`src/rtl/fft_stage_sequencer.sv`:
```
// FFT stage sequencer: steps an address generator through FFT_N radix-2
// stages. Each stage runs RUN -> DRAIN -> NEXT; the final stage ends in DONE.
// The sequencer also toggles the ping-pong bank select and raises a sticky
// timeout flag when a stage hangs.
module fft_stage_sequencer #(
  parameter int FFT_N          = 10,
  parameter int PIPE_LAT       = 4,
  parameter int TIMEOUT_MARGIN = 8
) (
  input  logic       clk,
  input  logic       rst,
  input  logic       start,
  input  logic       abort,
  input  logic       gen_done,
  output logic [4:0] stage_count,
  output logic       should_run,
  output logic       bank_sel,
  output logic       busy,
  output logic       stage_done,
  output logic       fft_done,
  output logic       timeout_err
);

  localparam int              HALF       = 1 << (FFT_N - 1);
  localparam int              WD_LIMIT   = HALF + 1 + TIMEOUT_MARGIN;
  localparam int              WD_W       = $clog2(WD_LIMIT + 1);
  localparam logic [WD_W-1:0] WD_LAST    = WD_W'(WD_LIMIT - 1);
  localparam logic [3:0]      DRAIN_LAST = 4'(PIPE_LAT - 1);
  localparam logic [4:0]      LAST_STAGE = 5'(FFT_N - 1);

  typedef enum logic [2:0] {
    IDLE,
    RUN,
    DRAIN,
    NEXT,
    DONE
  } state_t;

  state_t          state;
  state_t          nextState;
  logic [WD_W-1:0] wdCnt;
  logic [3:0]      drainCnt;
  logic            accept;
  logic            advance;
  logic            hang;

  // State register.
  always_ff @(posedge clk or negedge rst) begin
    if (!rst) state <= IDLE;
    else      state <= nextState;
  end

  // Next-state and output decode. Abort is checked first in every busy
  // state, so it outranks gen_done, the watchdog and the drain count.
  // The pulse outputs are gated by abort in the same cycle.
  always_comb begin
    nextState  = state;
    accept     = 1'b0;
    advance    = 1'b0;
    hang       = 1'b0;
    should_run = 1'b0;
    busy       = 1'b0;
    stage_done = 1'b0;
    fft_done   = 1'b0;
    case (state)
      IDLE: begin
        if (start && !abort) begin
          accept    = 1'b1;
          nextState = RUN;
        end
      end
      RUN: begin
        busy       = 1'b1;
        should_run = 1'b1;
        if (abort)                nextState = IDLE;
        else if (gen_done)        nextState = DRAIN;
        else if (wdCnt == WD_LAST) begin
          hang      = 1'b1;
          nextState = IDLE;
        end
      end
      DRAIN: begin
        busy = 1'b1;
        if (abort) nextState = IDLE;
        else if (drainCnt == DRAIN_LAST) begin
          stage_done = 1'b1;
          if (stage_count == LAST_STAGE) nextState = DONE;
          else begin
            advance   = 1'b1;
            nextState = NEXT;
          end
        end
      end
      NEXT: begin
        busy = 1'b1;
        if (abort) nextState = IDLE;
        else       nextState = RUN;
      end
      DONE: begin
        busy = 1'b1;
        if (!abort) fft_done = 1'b1;
        nextState = IDLE;
      end
      default: nextState = IDLE;
    endcase
  end

  // Watchdog, drain counter, stage index, bank select and sticky timeout.
  always_ff @(posedge clk or negedge rst) begin
    if (!rst) begin
      wdCnt       <= '0;
      drainCnt    <= '0;
      stage_count <= '0;
      bank_sel    <= 1'b0;
      timeout_err <= 1'b0;
    end else begin
      wdCnt    <= (state == RUN)   ? wdCnt + 1'b1    : '0;
      drainCnt <= (state == DRAIN) ? drainCnt + 1'b1 : '0;
      if (accept) begin
        stage_count <= '0;
        bank_sel    <= 1'b0;
        timeout_err <= 1'b0;
      end else if (advance) begin
        stage_count <= stage_count + 1'b1;
        bank_sel    <= ~bank_sel;
      end
      if (hang) timeout_err <= 1'b1;
    end
  end

endmodule
```
`config.mk`:
```
export PLATFORM = ihp-sg13g2
export DESIGN_NAME = fft_stage_sequencer
export DESIGN_NICKNAME = d
export VERILOG_FILES = /design/src/rtl/fft_stage_sequencer.sv
export SDC_FILE = /design/constraint.sdc
export NUM_CORES = 1
export LEC_CHECK = 0
export CAP_MARGIN = 20
export CORE_AREA = 18 18 81 84
export DETAILED_ROUTE_END_ITERATION = 8
export DIE_AREA = 0 0 99 102
export DONT_BUFFER_PORTS = 1
export GPL_ROUTABILITY_DRIVEN = 0
export HOLD_SLACK_MARGIN = 0.08
export PLACE_DENSITY = 0.74
export SYNTH_ARGS = -nofsm -noshare
export SYNTH_HDL_FRONTEND = slang
export SYNTH_SLANG_ARGS = --single-unit
```
`constraint.sdc`:
```
create_clock -name clk -period 1.1 [get_ports clk]
set_input_delay 0.165 -clock clk [delete_from_list [all_inputs] [get_ports clk]]
set_output_delay 0.165 -clock clk [all_outputs]
set_load 0.005 [all_outputs]
```
==> impl_table.tex, run 1 <==
\begin{tabular}{lr}
\hline
Metric & Value \\
\hline
\multicolumn{2}{l}{\textbf{STA}} \\
\quad Number of max-fanout violations in the final report & 0 \\
\quad Fmax & 0.967 GHz \\
\quad Max-slew violation count & 0 \\
\quad Setup\_tns & 0 ns \\
\quad Worst-case headroom to the max-slew limit & 0.911 \\
\quad Min Hold Slack & 0.156 ns \\
\quad Min Clock Period, post-route & 1.03 ns \\
\quad Pin slew with the least headroom to its limit & 0.223 ns \\
\quad Hold Vio Cnt, Final & 0 \\
\quad Setup violation total in the final timing report & 0 \\
\quad Unrepaired setup endpoints after global routing & yes \\
\quad Final clock skew & 0.0110 ns \\
\quad Final worst-path setup slack & roughly 0.066 ns \\
\quad Tcrit/Tclk final & 0.940 \\
\multicolumn{2}{l}{\textbf{Clocking}} \\
\quad Max Root-Sink Buffers & 2 \\
\quad Register clock-pin slew on the reported worst setup and hold paths & 0.07 ns \\
\quad Root Buffer & sg13g2\_buf\_2 \\
\quad TritonCTS clock tree & built \\
\quad H-tree level count & 2 \\
\quad Count of clock tree sinks & 24 \\
\quad Clock insertion delay at the later pin of the skew report & approximately 0.20 ns \\
\quad Number of buffers created by CTS & 5 \\
\multicolumn{2}{l}{\textbf{Routing}} \\
\quad Via density per instance & 6.06 \\
\quad First-pass iteration count of the detailed router & 4 \\
\quad Number of nets still failing antenna checks after routing & 0 \\
\quad Number of DRC markers after the initial detailed-route iteration & 45 \\
\quad Average wire per cell in the routed design & 22.2 um \\
\quad Via count & just under 1000 \\
\quad Total wire length after detailed routing & 3530 um \\
\quad Post-detailed-route DRC marker count & 0 \\
\multicolumn{2}{l}{\textbf{Die}} \\
\quad Boundary Pins & 16 \\
\quad Count of inserted tapcells & 0 \\
\quad Site row count & 17 \\
\quad Area inside the core boundary & about 4000 um2 \\
\quad Effective utilization at floorplan & 0.543 \\
\quad Die Outline Area & a little over 10000 um2 \\
\quad Width of the die & between 90 and 100 um \\
\quad Die Y-Extent & $\sim$100 um \\
\multicolumn{2}{l}{\textbf{Setup path}} \\
\quad Data required, critical path & 0.94 ns \\
\quad Setup slack on the worst flop-to-flop path & approximately 0.080 ns \\
\quad Crit path largest cell delay & between 0.2 and 0.25 ns \\
\quad Cells along the critical path & and2\_2, nand4\_1, buf\_2, inv\_4, buf\_8 \\
\quad Arrival time of the worst setup path & 0.87 ns \\
\quad Buf+Inv Stages, Crit Path & 3 \\
\quad Type of origin of the critical path & flip-flop \\
\quad Worst-path maximum fanout & 3 \\
\quad Family with the most delay on the worst path & simple AND/OR/NAND/NOR gates \\
\quad Max stage delay cell, worst path & sg13g2\_dfrbpq\_1 \\
\quad Worst Path Class, Setup & reg -> out \\
\quad Capturing element type of the critical path & output port \\
\multicolumn{2}{l}{\textbf{Global routing}} \\
\quad Largest net degree at the start of global routing & 25 \\
\quad Number of global-route vias before repair & $\sim$940 \\
\quad GR Util All Layers & 0.0489 \\
\quad Global-route wire length before repair & 5450 um \\
\quad Number of antenna violations at the first check in global routing & 0 \\
\quad GR Overflow Total & 0 \\
\multicolumn{2}{l}{\textbf{Placement}} \\
\quad \# port buffers & 0 \\
\quad Number of cells after detailed placement & 135 \\
\quad Detailed placement HPWL & 2400 um \\
\quad DP Worst Slack & between 0.06 and 0.07 ns \\
\multicolumn{2}{l}{\textbf{Pwr}} \\
\quad Switching share of power & 0.152 \\
\quad Pwr Total & 0.00155 W \\
\quad Maximum VDD drop & approximately 4.3 mV \\
\quad Power density over the cells & about 630 nW/um2 \\
\quad Combinational share of power & 0.054 \\
\quad Part of the total power dissipated in the clock network & 0.171 \\
\quad Net switching power figure & 0.000236 W \\
\quad Internal power contribution & 0.00132 W \\
\quad Flop pwr share & 0.775 \\
\quad Leakage power summed over all cells & 107 nW \\
\multicolumn{2}{l}{\textbf{Status}} \\
\quad Run status & finished clean \\
\multicolumn{2}{l}{\textbf{Logic synthesis}} \\
\quad Unique cell type count in the Yosys netlist & 24 \\
\quad Summed instance area of the synthesized netlist & 2180 um2 \\
\quad Ranking of synthesized cells by area & sg13g2\_dfrbpq\_1, sg13g2\_nor2\_1, sg13g2\_xor2\_1 \\
\quad Net count after synthesis & 134 \\
\quad Syn avg cell area & 16.9 um2 \\
\quad Post-Syn Instances & 129 \\
\quad Synthesized flop and latch total & 24 \\
\quad Share of the synthesized area in the top cell type & 0.540 \\
\quad Cell type with the highest aggregate area in the netlist & sg13g2\_dfrbpq\_1 \\
\quad Yosys warning total & 1 \\
\quad Proportion of synthesized chip area in sequential cells & 0.540 \\
\multicolumn{2}{l}{\textbf{Final layout}} \\
\quad Antenna Cells & 0 \\
\quad Final instance count without filler cells & 159 \\
\quad Filler cell count & between 200 and 250 \\
\quad Ratio of cells with drive above 1 in the final layout & 0.119 \\
\quad Final-stage net count & 166 \\
\quad Area growth from synthesis to final layout & 13.2\% \\
\multicolumn{2}{l}{\textbf{Min path}} \\
\quad Worst min-delay path category & in -> reg \\
\multicolumn{2}{l}{\textbf{Flow run}} \\
\quad Max\_cap viols & 0 \\
\hline
\end{tabular}
## synth_stat cells, drive strengths merged
| library cell | instances |
|---|---|
| dfrbpq | 24 |
| nor2 | 24 |
| nand2 | 11 |
| nand3 | 8 |
| nand4 | 8 |
| xor2 | 8 |
| a21oi | 6 |
| inv | 6 |
| o21ai | 6 |
| and2 | 5 |
| xnor2 | 5 |
| nor4 | 4 |
| buf | 3 |
| nor2b | 3 |
| and4 | 2 |
| or4 | 2 |
| a21o | 1 |
| nand2b | 1 |
| nand3b | 1 |
| or3 | 1 |
## registers in the layout (all words and copies together) (netlist names)
signal	cells
bank_sel	1
drainCnt	4
stage_count	5
state	3
timeout_err	1
wdCnt	10
## stage by stage
stage                util  instance area, um2
detailed placement  0.552                2210
floorplan               -                2180
global route        0.615                2470
CTS                 0.576                2310
finish              0.615                2470
global placement    0.552                2210
## worst reg2reg max path: cells and delay by family, from the launching register on
family                 cells  stage delay, ns
and+or+nand+nor            3            0.51
DFF                        1            0.20
buffers and inverters      2            0.15
AOI/OAI and AO/OA          1            0.04
## cell families (layout without fill, tap and decap cells)
logic type / Yosys count / after routing / synth area share
compound gates: 13 / 13 / 0.0558
xor+xnor: 13 / 13 / 0.0866
buf+inv: 9 / 39 / 0.0291
flops: 24 / 24 / 0.540
simple gates: 70 / 70 / 0.289
## power groups by stage
stage | clock, W | sequential, W | combinational (W)
after floorplan | 0 | 0.00123 | 0.0000382
after global placement | 0 | 0.00123 | 0.0000541
after detailed placement | 0 | 0.00123 | 0.0000558
after CTS | 0.000277 | 0.00120 | 0.0000716
after global routing | 0.000314 | 0.00120 | 0.0000941
final | 0.000265 | 0.00120 | 0.0000837
## repair_timing
| action | in CTS | in global routing |
|---|---|---|
| setup buffers | 3 | 9 |
| resized for setup | 7 | 7 |
| pin swaps | 1 | 1 |
| hold buffers | 1 | 2 |
| cloned | 0 | 0 |
| hold endpoints to repair | 24 | 2 |
| endpoints found under the setup margin | 1 | 4 |
## metal layers
| metal | wire, um | vias up | GRT usage |
|---|---|---|---|
| Metal2 | 2120 | 424 | 0.130 |
| Metal1 | - | 526 | - |
| Metal5 | 0 | - | 0 |
| Metal3 | 1380 | 14 | 0.0713 |
| Metal4 | 35 | 0 | 0 |
## path summary, 6_finish.rpt
| check | startpoint | end | cells after the start |
|---|---|---|---|
| worst max-delay path | drainCnt[1] | stage_done | 5 |
| worst max register to register | state[1] | stage_count[2] | 6 |
| worst min-delay path | start | stage_count[0] | 2 |
| worst min register to register | drainCnt[1] | drainCnt[1] | 2 |
| max in group asynchronous | rst | stage_count[2] | 3 |
| min in group asynchronous | rst | wdCnt[9] | 2 |
## layout by cell type (no fill, tap or decap), types with 3 or more instances in the layout
master and count:
sg13g2_and2_1 3, sg13g2_inv_1 4, sg13g2_nand2_1 10, sg13g2_buf_1 23
sg13g2_dfrbpq_1 20, sg13g2_xor2_1 8, sg13g2_o21ai_1 6, sg13g2_nor4_1 4
sg13g2_nand4_1 8, sg13g2_nor2_1 22, sg13g2_a21oi_1 6, sg13g2_dlygate4sd3_1 3
sg13g2_xnor2_1 5, sg13g2_buf_2 6, sg13g2_nand3_1 8, sg13g2_dfrbpq_2 4
## final cells by class
type	instances	area, um2	share of cell area
sequential	24	1180	0.479
multi-input combinational	96	951	0.385
timing repair buffer	28	249	0.101
clock buffer	5	45.4	0.0184
inverter	6	39.9	0.0162
Note: power is estimated with default switching activity, not from simulation.
==> inputs of run 2 (changes only) <==
==> constraint.sdc (replaced) <==
create_clock -name clk -period 1.3 [get_ports clk]
set_input_delay 0.195 -clock clk [delete_from_list [all_inputs] [get_ports clk]]
set_output_delay 0.195 -clock clk [all_outputs]
set_load 0.005 [all_outputs]
==> run 2 against run 1 <==
Against the previous run: the flow now finishes with violations (fanout limit); critical path depth decreased by 1; power fell by 16%; largest power group unchanged; register-to-register slack gained 0.13 ns; flip-flop and latch count stayed put; utilization shrank 5.1 points; design area is 8.3% lower; clock-buffer cell count did not move; critical path type unchanged.
==> impl_table.tex, run 2 (synthesis results as in run 1) <==
\begin{tabular}{lr}
\hline
Metric & Value \\
\hline
\multicolumn{2}{l}{\textbf{Die}} \\
\quad Count of inserted tapcells & 0 \\
\quad Die Y-Extent & slightly above 100 um \\
\quad Effective utilization at floorplan & 0.543 \\
\quad Area inside the core boundary & 4010 um2 \\
\quad Width of the die & 99 um \\
\quad Die Outline Area & 10100 um2 \\
\quad Boundary Pins & 16 \\
\quad Site row count & 17 \\
\multicolumn{2}{l}{\textbf{Global routing}} \\
\quad Largest net degree at the start of global routing & 25 \\
\quad GR Overflow Total & 0 \\
\quad Number of global-route vias before repair & 841 \\
\quad GR Util All Layers & 0.0488 \\
\quad Number of antenna violations at the first check in global routing & 0 \\
\quad Global-route wire length before repair & 5160 um \\
\multicolumn{2}{l}{\textbf{STA}} \\
\quad Final clock skew & 0.00792 ns \\
\quad Max-slew violation count & 0 \\
\quad Worst-case headroom to the max-slew limit & 0.789 \\
\quad Unrepaired setup endpoints after global routing & no \\
\quad Tcrit/Tclk final & 0.886 \\
\quad Setup\_tns & 0 ns \\
\quad Setup violation total in the final timing report & 0 \\
\quad Number of max-fanout violations in the final report & 1 \\
\quad Fmax & 0.868 GHz \\
\quad Pin slew with the least headroom to its limit & about 0.53 ns \\
\quad Hold Vio Cnt, Final & 0 \\
\quad Min Hold Slack & 0.117 ns \\
\quad Min Clock Period, post-route & approximately 1.2 ns \\
\multicolumn{2}{l}{\textbf{Final layout}} \\
\quad Ratio of cells with drive above 1 in the final layout & 0.0507 \\
\quad Most frequent standard cell in the layout excluding fill and tap cells & sg13g2\_dfrbpq\_1 \\
\quad Final design utilization & 0.564 \\
\quad Number of flip-flops in the largest register & 10 \\
\quad Final-stage net count & 145 \\
\quad Final instance count without filler cells & between 100 and 150 \\
\quad Commonest cells after routing, fill and taps aside & sg13g2\_dfrbpq\_1, sg13g2\_nor2\_1, sg13g2\_nand2\_1 \\
\quad Summed area of non-filler cells in the final layout & 2260 um2 \\
\quad Registers with the highest flip-flop counts & wdCnt (10), stage\_count (5), drainCnt (4) \\
\quad Filler cell count & 221 \\
\quad Reg with most FFs & wdCnt \\
\quad Antenna Cells & 0 \\
\quad Area growth from synthesis to final layout & 3.83\% \\
\multicolumn{2}{l}{\textbf{Clocking}} \\
\quad Root Buffer & sg13g2\_buf\_2 \\
\quad H-tree level count & 2 \\
\quad Count of clock tree sinks & 24 \\
\quad Clock insertion delay at the later pin of the skew report & approximately 0.20 ns \\
\quad Max Root-Sink Buffers & 2 \\
\quad TritonCTS clock tree & built \\
\quad Register clock-pin slew on the reported worst setup and hold paths & 0.06 ns \\
\quad Number of buffers created by CTS & 5 \\
\multicolumn{2}{l}{\textbf{Setup path}} \\
\quad Endpoint of the lowest-slack register-to-register path & bank\_sel \\
\quad Worst Path Class, Setup & reg -> out \\
\quad Worst reg2reg startpoint & state[1] \\
\quad Type of origin of the critical path & flip-flop \\
\quad Launching instance or port of the critical path & state[1] \\
\quad Setup slack on the worst flop-to-flop path & 0.21 ns \\
\quad Arrival time of the worst setup path & 0.96 ns \\
\quad Data required, critical path & 1.11 ns \\
\quad Capturing element type of the critical path & output port \\
\quad Destination of the critical timing path & stage\_done \\
\quad Worst-path maximum fanout & 8 \\
\quad Worst r2r path cells & 6 \\
\multicolumn{2}{l}{\textbf{Placement}} \\
\quad Total cell area at the placement stage & between 2000 and 2500 um2 \\
\quad Number of cells after detailed placement & between 100 and 150 \\
\quad Detailed placement HPWL & 2430 um \\
\quad \# port buffers & 0 \\
\multicolumn{2}{l}{\textbf{Routing}} \\
\quad Number of nets still failing antenna checks after routing & 0 \\
\quad Post-detailed-route DRC marker count & 0 \\
\quad Via density per instance & 6.53 \\
\quad Average wire per cell in the routed design & 24.5 um \\
\quad First-pass iteration count of the detailed router & 4 \\
\quad Wire length the detailed router placed on Metal2 & 1960 um \\
\quad WL Metal4 & 74 um \\
\quad Metal3 Routed Length & 1350 um \\
\quad DR top layer & Metal4 \\
\quad Via count & 901 \\
\quad Total wire length after detailed routing & 3380 um \\
\quad Number of DRC markers after the initial detailed-route iteration & just under 80 \\
\multicolumn{2}{l}{\textbf{Pwr}} \\
\quad Power density over the cells & about 570 nW/um2 \\
\quad Leakage power summed over all cells & 117 nW \\
\quad Maximum VDD drop & 3.31 mV \\
\multicolumn{2}{l}{\textbf{Flow run}} \\
\quad Max\_cap viols & 0 \\
\multicolumn{2}{l}{\textbf{Status}} \\
\quad Run status & finished with violations \\
\quad Failing checks & fanout limit \\
\multicolumn{2}{l}{\textbf{Min path}} \\
\quad Worst min-delay path category & in -> reg \\
\quad Hold depth & 2 \\
\hline
\end{tabular}
## run 2: changes by cell type in the layout (fill, tap and decap cells not counted), sizes merged
cell | before | now
buf | 30 | 10
dlygate4sd3 | 3 | 2
## run 2: routing by layer
| metal | track usage | up-vias |
|---|---|---|
| Metal2 | 0.125 | 404 |
| Metal3 | 0.0751 | 18 |
| Metal5 | 0 | - |
| Metal4 | 0 | 0 |
| Metal1 | - | 479 |
## run 2: final cells by class
type,count,area [um2],area share
Clock buffer,5,45.4,0.0200
Inverter,6,32.7,0.0144
Multi-Input combinational cell,96,940,0.415
Sequential cell,24,1180,0.520
Timing Repair Buffer,7,68.9,0.0305
## run 2: stage by stage
step / setup WS, ns / power [W]
5_1_grt: 0.0190 / 0.00134
4_1_cts: 0.136 / 0.00129
3_5_place_dp: 0.226 / 0.00108
3_3_place_gp: 0.292 / 0.00108
6_report: 0.148 / 0.00130
2_1_floorplan: 0.345 / 0.00107
## run 2: how the worst min path moves through the flow
stage	start	to	slack, ns
5_1_grt	gen_done	timeout_err	0.10
6_report	gen_done	state[1]	0.12
2_1_floorplan	drainCnt[0]	drainCnt[0]	0.25
3_5_place_dp	drainCnt[0]	drainCnt[0]	0.27
3_3_place_gp	drainCnt[0]	drainCnt[0]	0.27
4_1_cts	rst	stage_count[1]	0.09
## run 2: critical path, stage by stage (launching register included)
cell and delay [ns]:
sg13g2_dfrbpq_1 0.26, sg13g2_nor2b_2 0.15, sg13g2_nand4_1 0.09, sg13g2_buf_1 0.15
sg13g2_inv_1 0.11
## run 2: where the power goes
group / total, W / switching [W] / internal (W)
clock network: 0.000225 / 0.000147 / 0.0000771
registers: 0.00102 / 0.0000132 / 0.00101
logic: 0.0000522 / 0.0000337 / 0.0000185
## run 2: what timing repair did
| item | CTS | global route |
|---|---|---|
| endpoints found under the hold margin | 0 | 18 |
| resized for setup | 0 | 0 |
| hold buffers | 0 | 2 |
| setup buffers | 0 | 0 |
==> inputs of run 3 (changes only) <==
--- a/config.mk
+++ b/config.mk
@@ -13,6 +13,7 @@
 export GPL_ROUTABILITY_DRIVEN = 0
 export HOLD_SLACK_MARGIN = 0.08
 export PLACE_DENSITY = 0.74
+export SETUP_SLACK_MARGIN = 0.5
 export SYNTH_ARGS = -nofsm -noshare
 export SYNTH_HDL_FRONTEND = slang
 export SYNTH_SLANG_ARGS = --single-unit
==> run 3 against run 2 <==
Against the previous run: the run still ends with fanout limit unresolved; routed wire length rose by 14%; register-to-register slack improved by 0.07 ns; design area rose by 15%; clock power rose by 16%; sequential power barely moved; non-clock buffer count rose by 26; combinational power rose by 73%; via count rose by 12%; fmax rose by 11%; first-iteration DRC count fell by 26%; flip-flop and latch count did not move; clock-buffer cell count rose by 3; critical path type unchanged; largest power group unchanged.
==> impl_table.tex, run 3 (synthesis results as in run 1) <==
\begin{tabular}{lr}
\hline
Metric & Value \\
\hline
\multicolumn{2}{l}{\textbf{Setup path}} \\
\quad Endpoint of the lowest-slack register-to-register path & stage\_count[4] \\
\quad Capturing element type of the critical path & output port \\
\quad Worst r2r path cells & 6 \\
\quad Arrival time of the worst setup path & 0.84 ns \\
\quad Setup slack on the worst flop-to-flop path & 0.28 ns \\
\quad Worst reg2reg startpoint & state[1] \\
\quad Worst Path Class, Setup & reg -> out \\
\quad Launching instance or port of the critical path & state[1] \\
\quad Crit path largest cell delay & between 0.2 and 0.25 ns \\
\quad Destination of the critical timing path & stage\_done \\
\quad Data required, critical path & 1.11 ns \\
\quad Type of origin of the critical path & flip-flop \\
\quad Cells along the critical path & nor2b\_2, nand4\_1, buf\_1, inv\_2 \\
\quad Worst-path maximum fanout & 4 \\
\quad Max stage delay cell, worst path & sg13g2\_dfrbpq\_2 \\
\multicolumn{2}{l}{\textbf{Clocking}} \\
\quad Register clock-pin slew on the reported worst setup and hold paths & 0.07 ns \\
\quad H-tree level count & 2 \\
\quad Root Buffer & sg13g2\_buf\_2 \\
\quad TritonCTS clock tree & built \\
\quad Clock insertion delay at the later pin of the skew report & 0.20 ns \\
\quad Max Root-Sink Buffers & 2 \\
\quad Number of buffers created by CTS & 5 \\
\quad Count of clock tree sinks & 24 \\
\multicolumn{2}{l}{\textbf{Global routing}} \\
\quad GR Overflow Total & 0 \\
\quad Global-route wire length before repair & 6160 um \\
\quad Number of global-route vias before repair & 953 \\
\quad GR Util All Layers & 0.0559 \\
\quad Largest net degree at the start of global routing & 25 \\
\quad Number of antenna violations at the first check in global routing & 0 \\
\multicolumn{2}{l}{\textbf{Routing}} \\
\quad First-pass iteration count of the detailed router & 4 \\
\quad Via density per instance & between 6 and 7 \\
\quad Number of DRC markers after the initial detailed-route iteration & 58 \\
\quad Total wire length after detailed routing & 3860 um \\
\quad Number of nets still failing antenna checks after routing & 0 \\
\quad Average wire per cell in the routed design & 23.1 um \\
\quad Post-detailed-route DRC marker count & 0 \\
\quad Via count & 1012 \\
\multicolumn{2}{l}{\textbf{STA}} \\
\quad Final clock skew & $\sim$0.0094 ns \\
\quad Hold Vio Cnt, Final & 0 \\
\quad Fmax & 0.962 GHz \\
\quad Worst-case headroom to the max-slew limit & 0.837 \\
\quad Max-slew violation count & 0 \\
\quad Pin slew with the least headroom to its limit & 0.409 ns \\
\quad Min Clock Period, post-route & 1.04 ns \\
\quad Unrepaired setup endpoints after global routing & yes \\
\quad Number of max-fanout violations in the final report & 2 \\
\quad Setup violation total in the final timing report & 0 \\
\quad Setup\_tns & 0 ns \\
\quad Min Hold Slack & 0.122 ns \\
\quad Tcrit/Tclk final & 0.800 \\
\multicolumn{2}{l}{\textbf{Final layout}} \\
\quad Antenna Cells & 0 \\
\quad Registers with the highest flip-flop counts & wdCnt (10), stage\_count (5), drainCnt (4) \\
\quad Area growth from synthesis to final layout & 19.7\% \\
\quad Final instance count without filler cells & 167 \\
\quad Most frequent standard cell in the layout excluding fill and tap cells & sg13g2\_buf\_1 \\
\quad Ratio of cells with drive above 1 in the final layout & 0.240 \\
\quad Summed area of non-filler cells in the final layout & 2610 um2 \\
\quad Reg with most FFs & wdCnt \\
\quad Number of flip-flops in the largest register & 10 \\
\quad Final-stage net count & about 170 \\
\quad Commonest cells after routing, fill and taps aside & sg13g2\_buf\_1, sg13g2\_nor2\_1, sg13g2\_dfrbpq\_1, sg13g2\_dfrbpq\_2, sg13g2\_buf\_2 \\
\quad Filler cell count & roughly 200 \\
\multicolumn{2}{l}{\textbf{Die}} \\
\quad Width of the die & 99 um \\
\quad Boundary Pins & 16 \\
\quad Area inside the core boundary & 4010 um2 \\
\quad Die Outline Area & between 10000 and 15000 um2 \\
\quad Effective utilization at floorplan & 0.543 \\
\quad Site row count & 17 \\
\quad Count of inserted tapcells & 0 \\
\quad Die Y-Extent & 102 um \\
\multicolumn{2}{l}{\textbf{Min path}} \\
\quad Worst min-delay path category & in -> reg \\
\multicolumn{2}{l}{\textbf{Placement}} \\
\quad \# port buffers & 0 \\
\quad Number of cells after detailed placement & between 100 and 150 \\
\quad Detailed placement HPWL & 2410 um \\
\quad Total cell area at the placement stage & $\sim$2200 um2 \\
\multicolumn{2}{l}{\textbf{Pwr}} \\
\quad Power density over the cells & 525 nW/um2 \\
\quad Maximum VDD drop & 6.09 mV \\
\quad Leakage power summed over all cells & between 90 and 100 nW \\
\multicolumn{2}{l}{\textbf{Status}} \\
\quad Failing checks & fanout limit \\
\quad Run status & finished with violations \\
\multicolumn{2}{l}{\textbf{Flow run}} \\
\quad Max\_cap viols & 0 \\
\hline
\end{tabular}
-- run 3: changes by cell type in the layout (fill, tap and decap cells not counted), moves of 6 or more --
| cell | change |
|---|---|
| sg13g2_nor2_1 | -6 |
| sg13g2_buf_1 | +22 |
| sg13g2_dfrbpq_2 | +10 |
| sg13g2_nor2_2 | +6 |
| sg13g2_dfrbpq_1 | -10 |
-- run 3: critical path, delay by kind of cell, from the launching register on --
family	cells	cell delay [ns]
flops	1	0.22
buf+inv	2	0.16
simple gates	2	0.26
-- run 3: where the power goes --
part            total, W  internal [W]  switching [W]
clock network   0.000261      0.000103       0.000158
logic          0.0000903     0.0000401      0.0000502
registers        0.00102       0.00101     0.00000914
-- run 3: per-layer routing --
layer	global-route usage	wire length, um
Metal5	0	0
Metal4	0	88
Metal3	0.0792	1510
Metal2	0.152	2260
-- run 3: how the worst min path moves through the flow --
stage                      startpoint              to  slack (ns)  cells after the start
final                        gen_done        state[1]        0.12                      2
after global routing         gen_done        state[1]         0.1                      2
after CTS                         rst  stage_count[0]        0.09                      0
after detailed placement  drainCnt[0]     drainCnt[0]        0.27                      1
after global placement    drainCnt[0]     drainCnt[0]        0.27                      1
after floorplan           drainCnt[0]     drainCnt[0]        0.25                      1
-- run 3: what timing repair did --
action,in CTS,in global routing
gates resized for setup,9,22
hold buffers,0,2
cloned,0,0
hold endpoints to repair,0,15
setup buffers,21,6
setup endpoints to repair,24,29
pin swaps,9,13
-- run 3: area by class of cell --
class,count,area [um2],share of cell area
sequential,24,1190,0.458
multi-input combinational,96,998,0.383
timing repair buffer,33,314,0.120
clock buffer,8,67.1,0.0257
inverter,6,34.5,0.0132
-- run 3: metrics by stage --
stage | total power, W | utilization | setup slack (ns)
CTS | 0.00134 | 0.604 | 0.301
detailed placement | 0.00108 | 0.545 | 0.214
floorplan | 0.00107 | - | 0.398
global placement | 0.00108 | 0.545 | 0.249
global route | 0.00142 | 0.650 | 0.166
finish | 0.00137 | 0.650 | 0.260
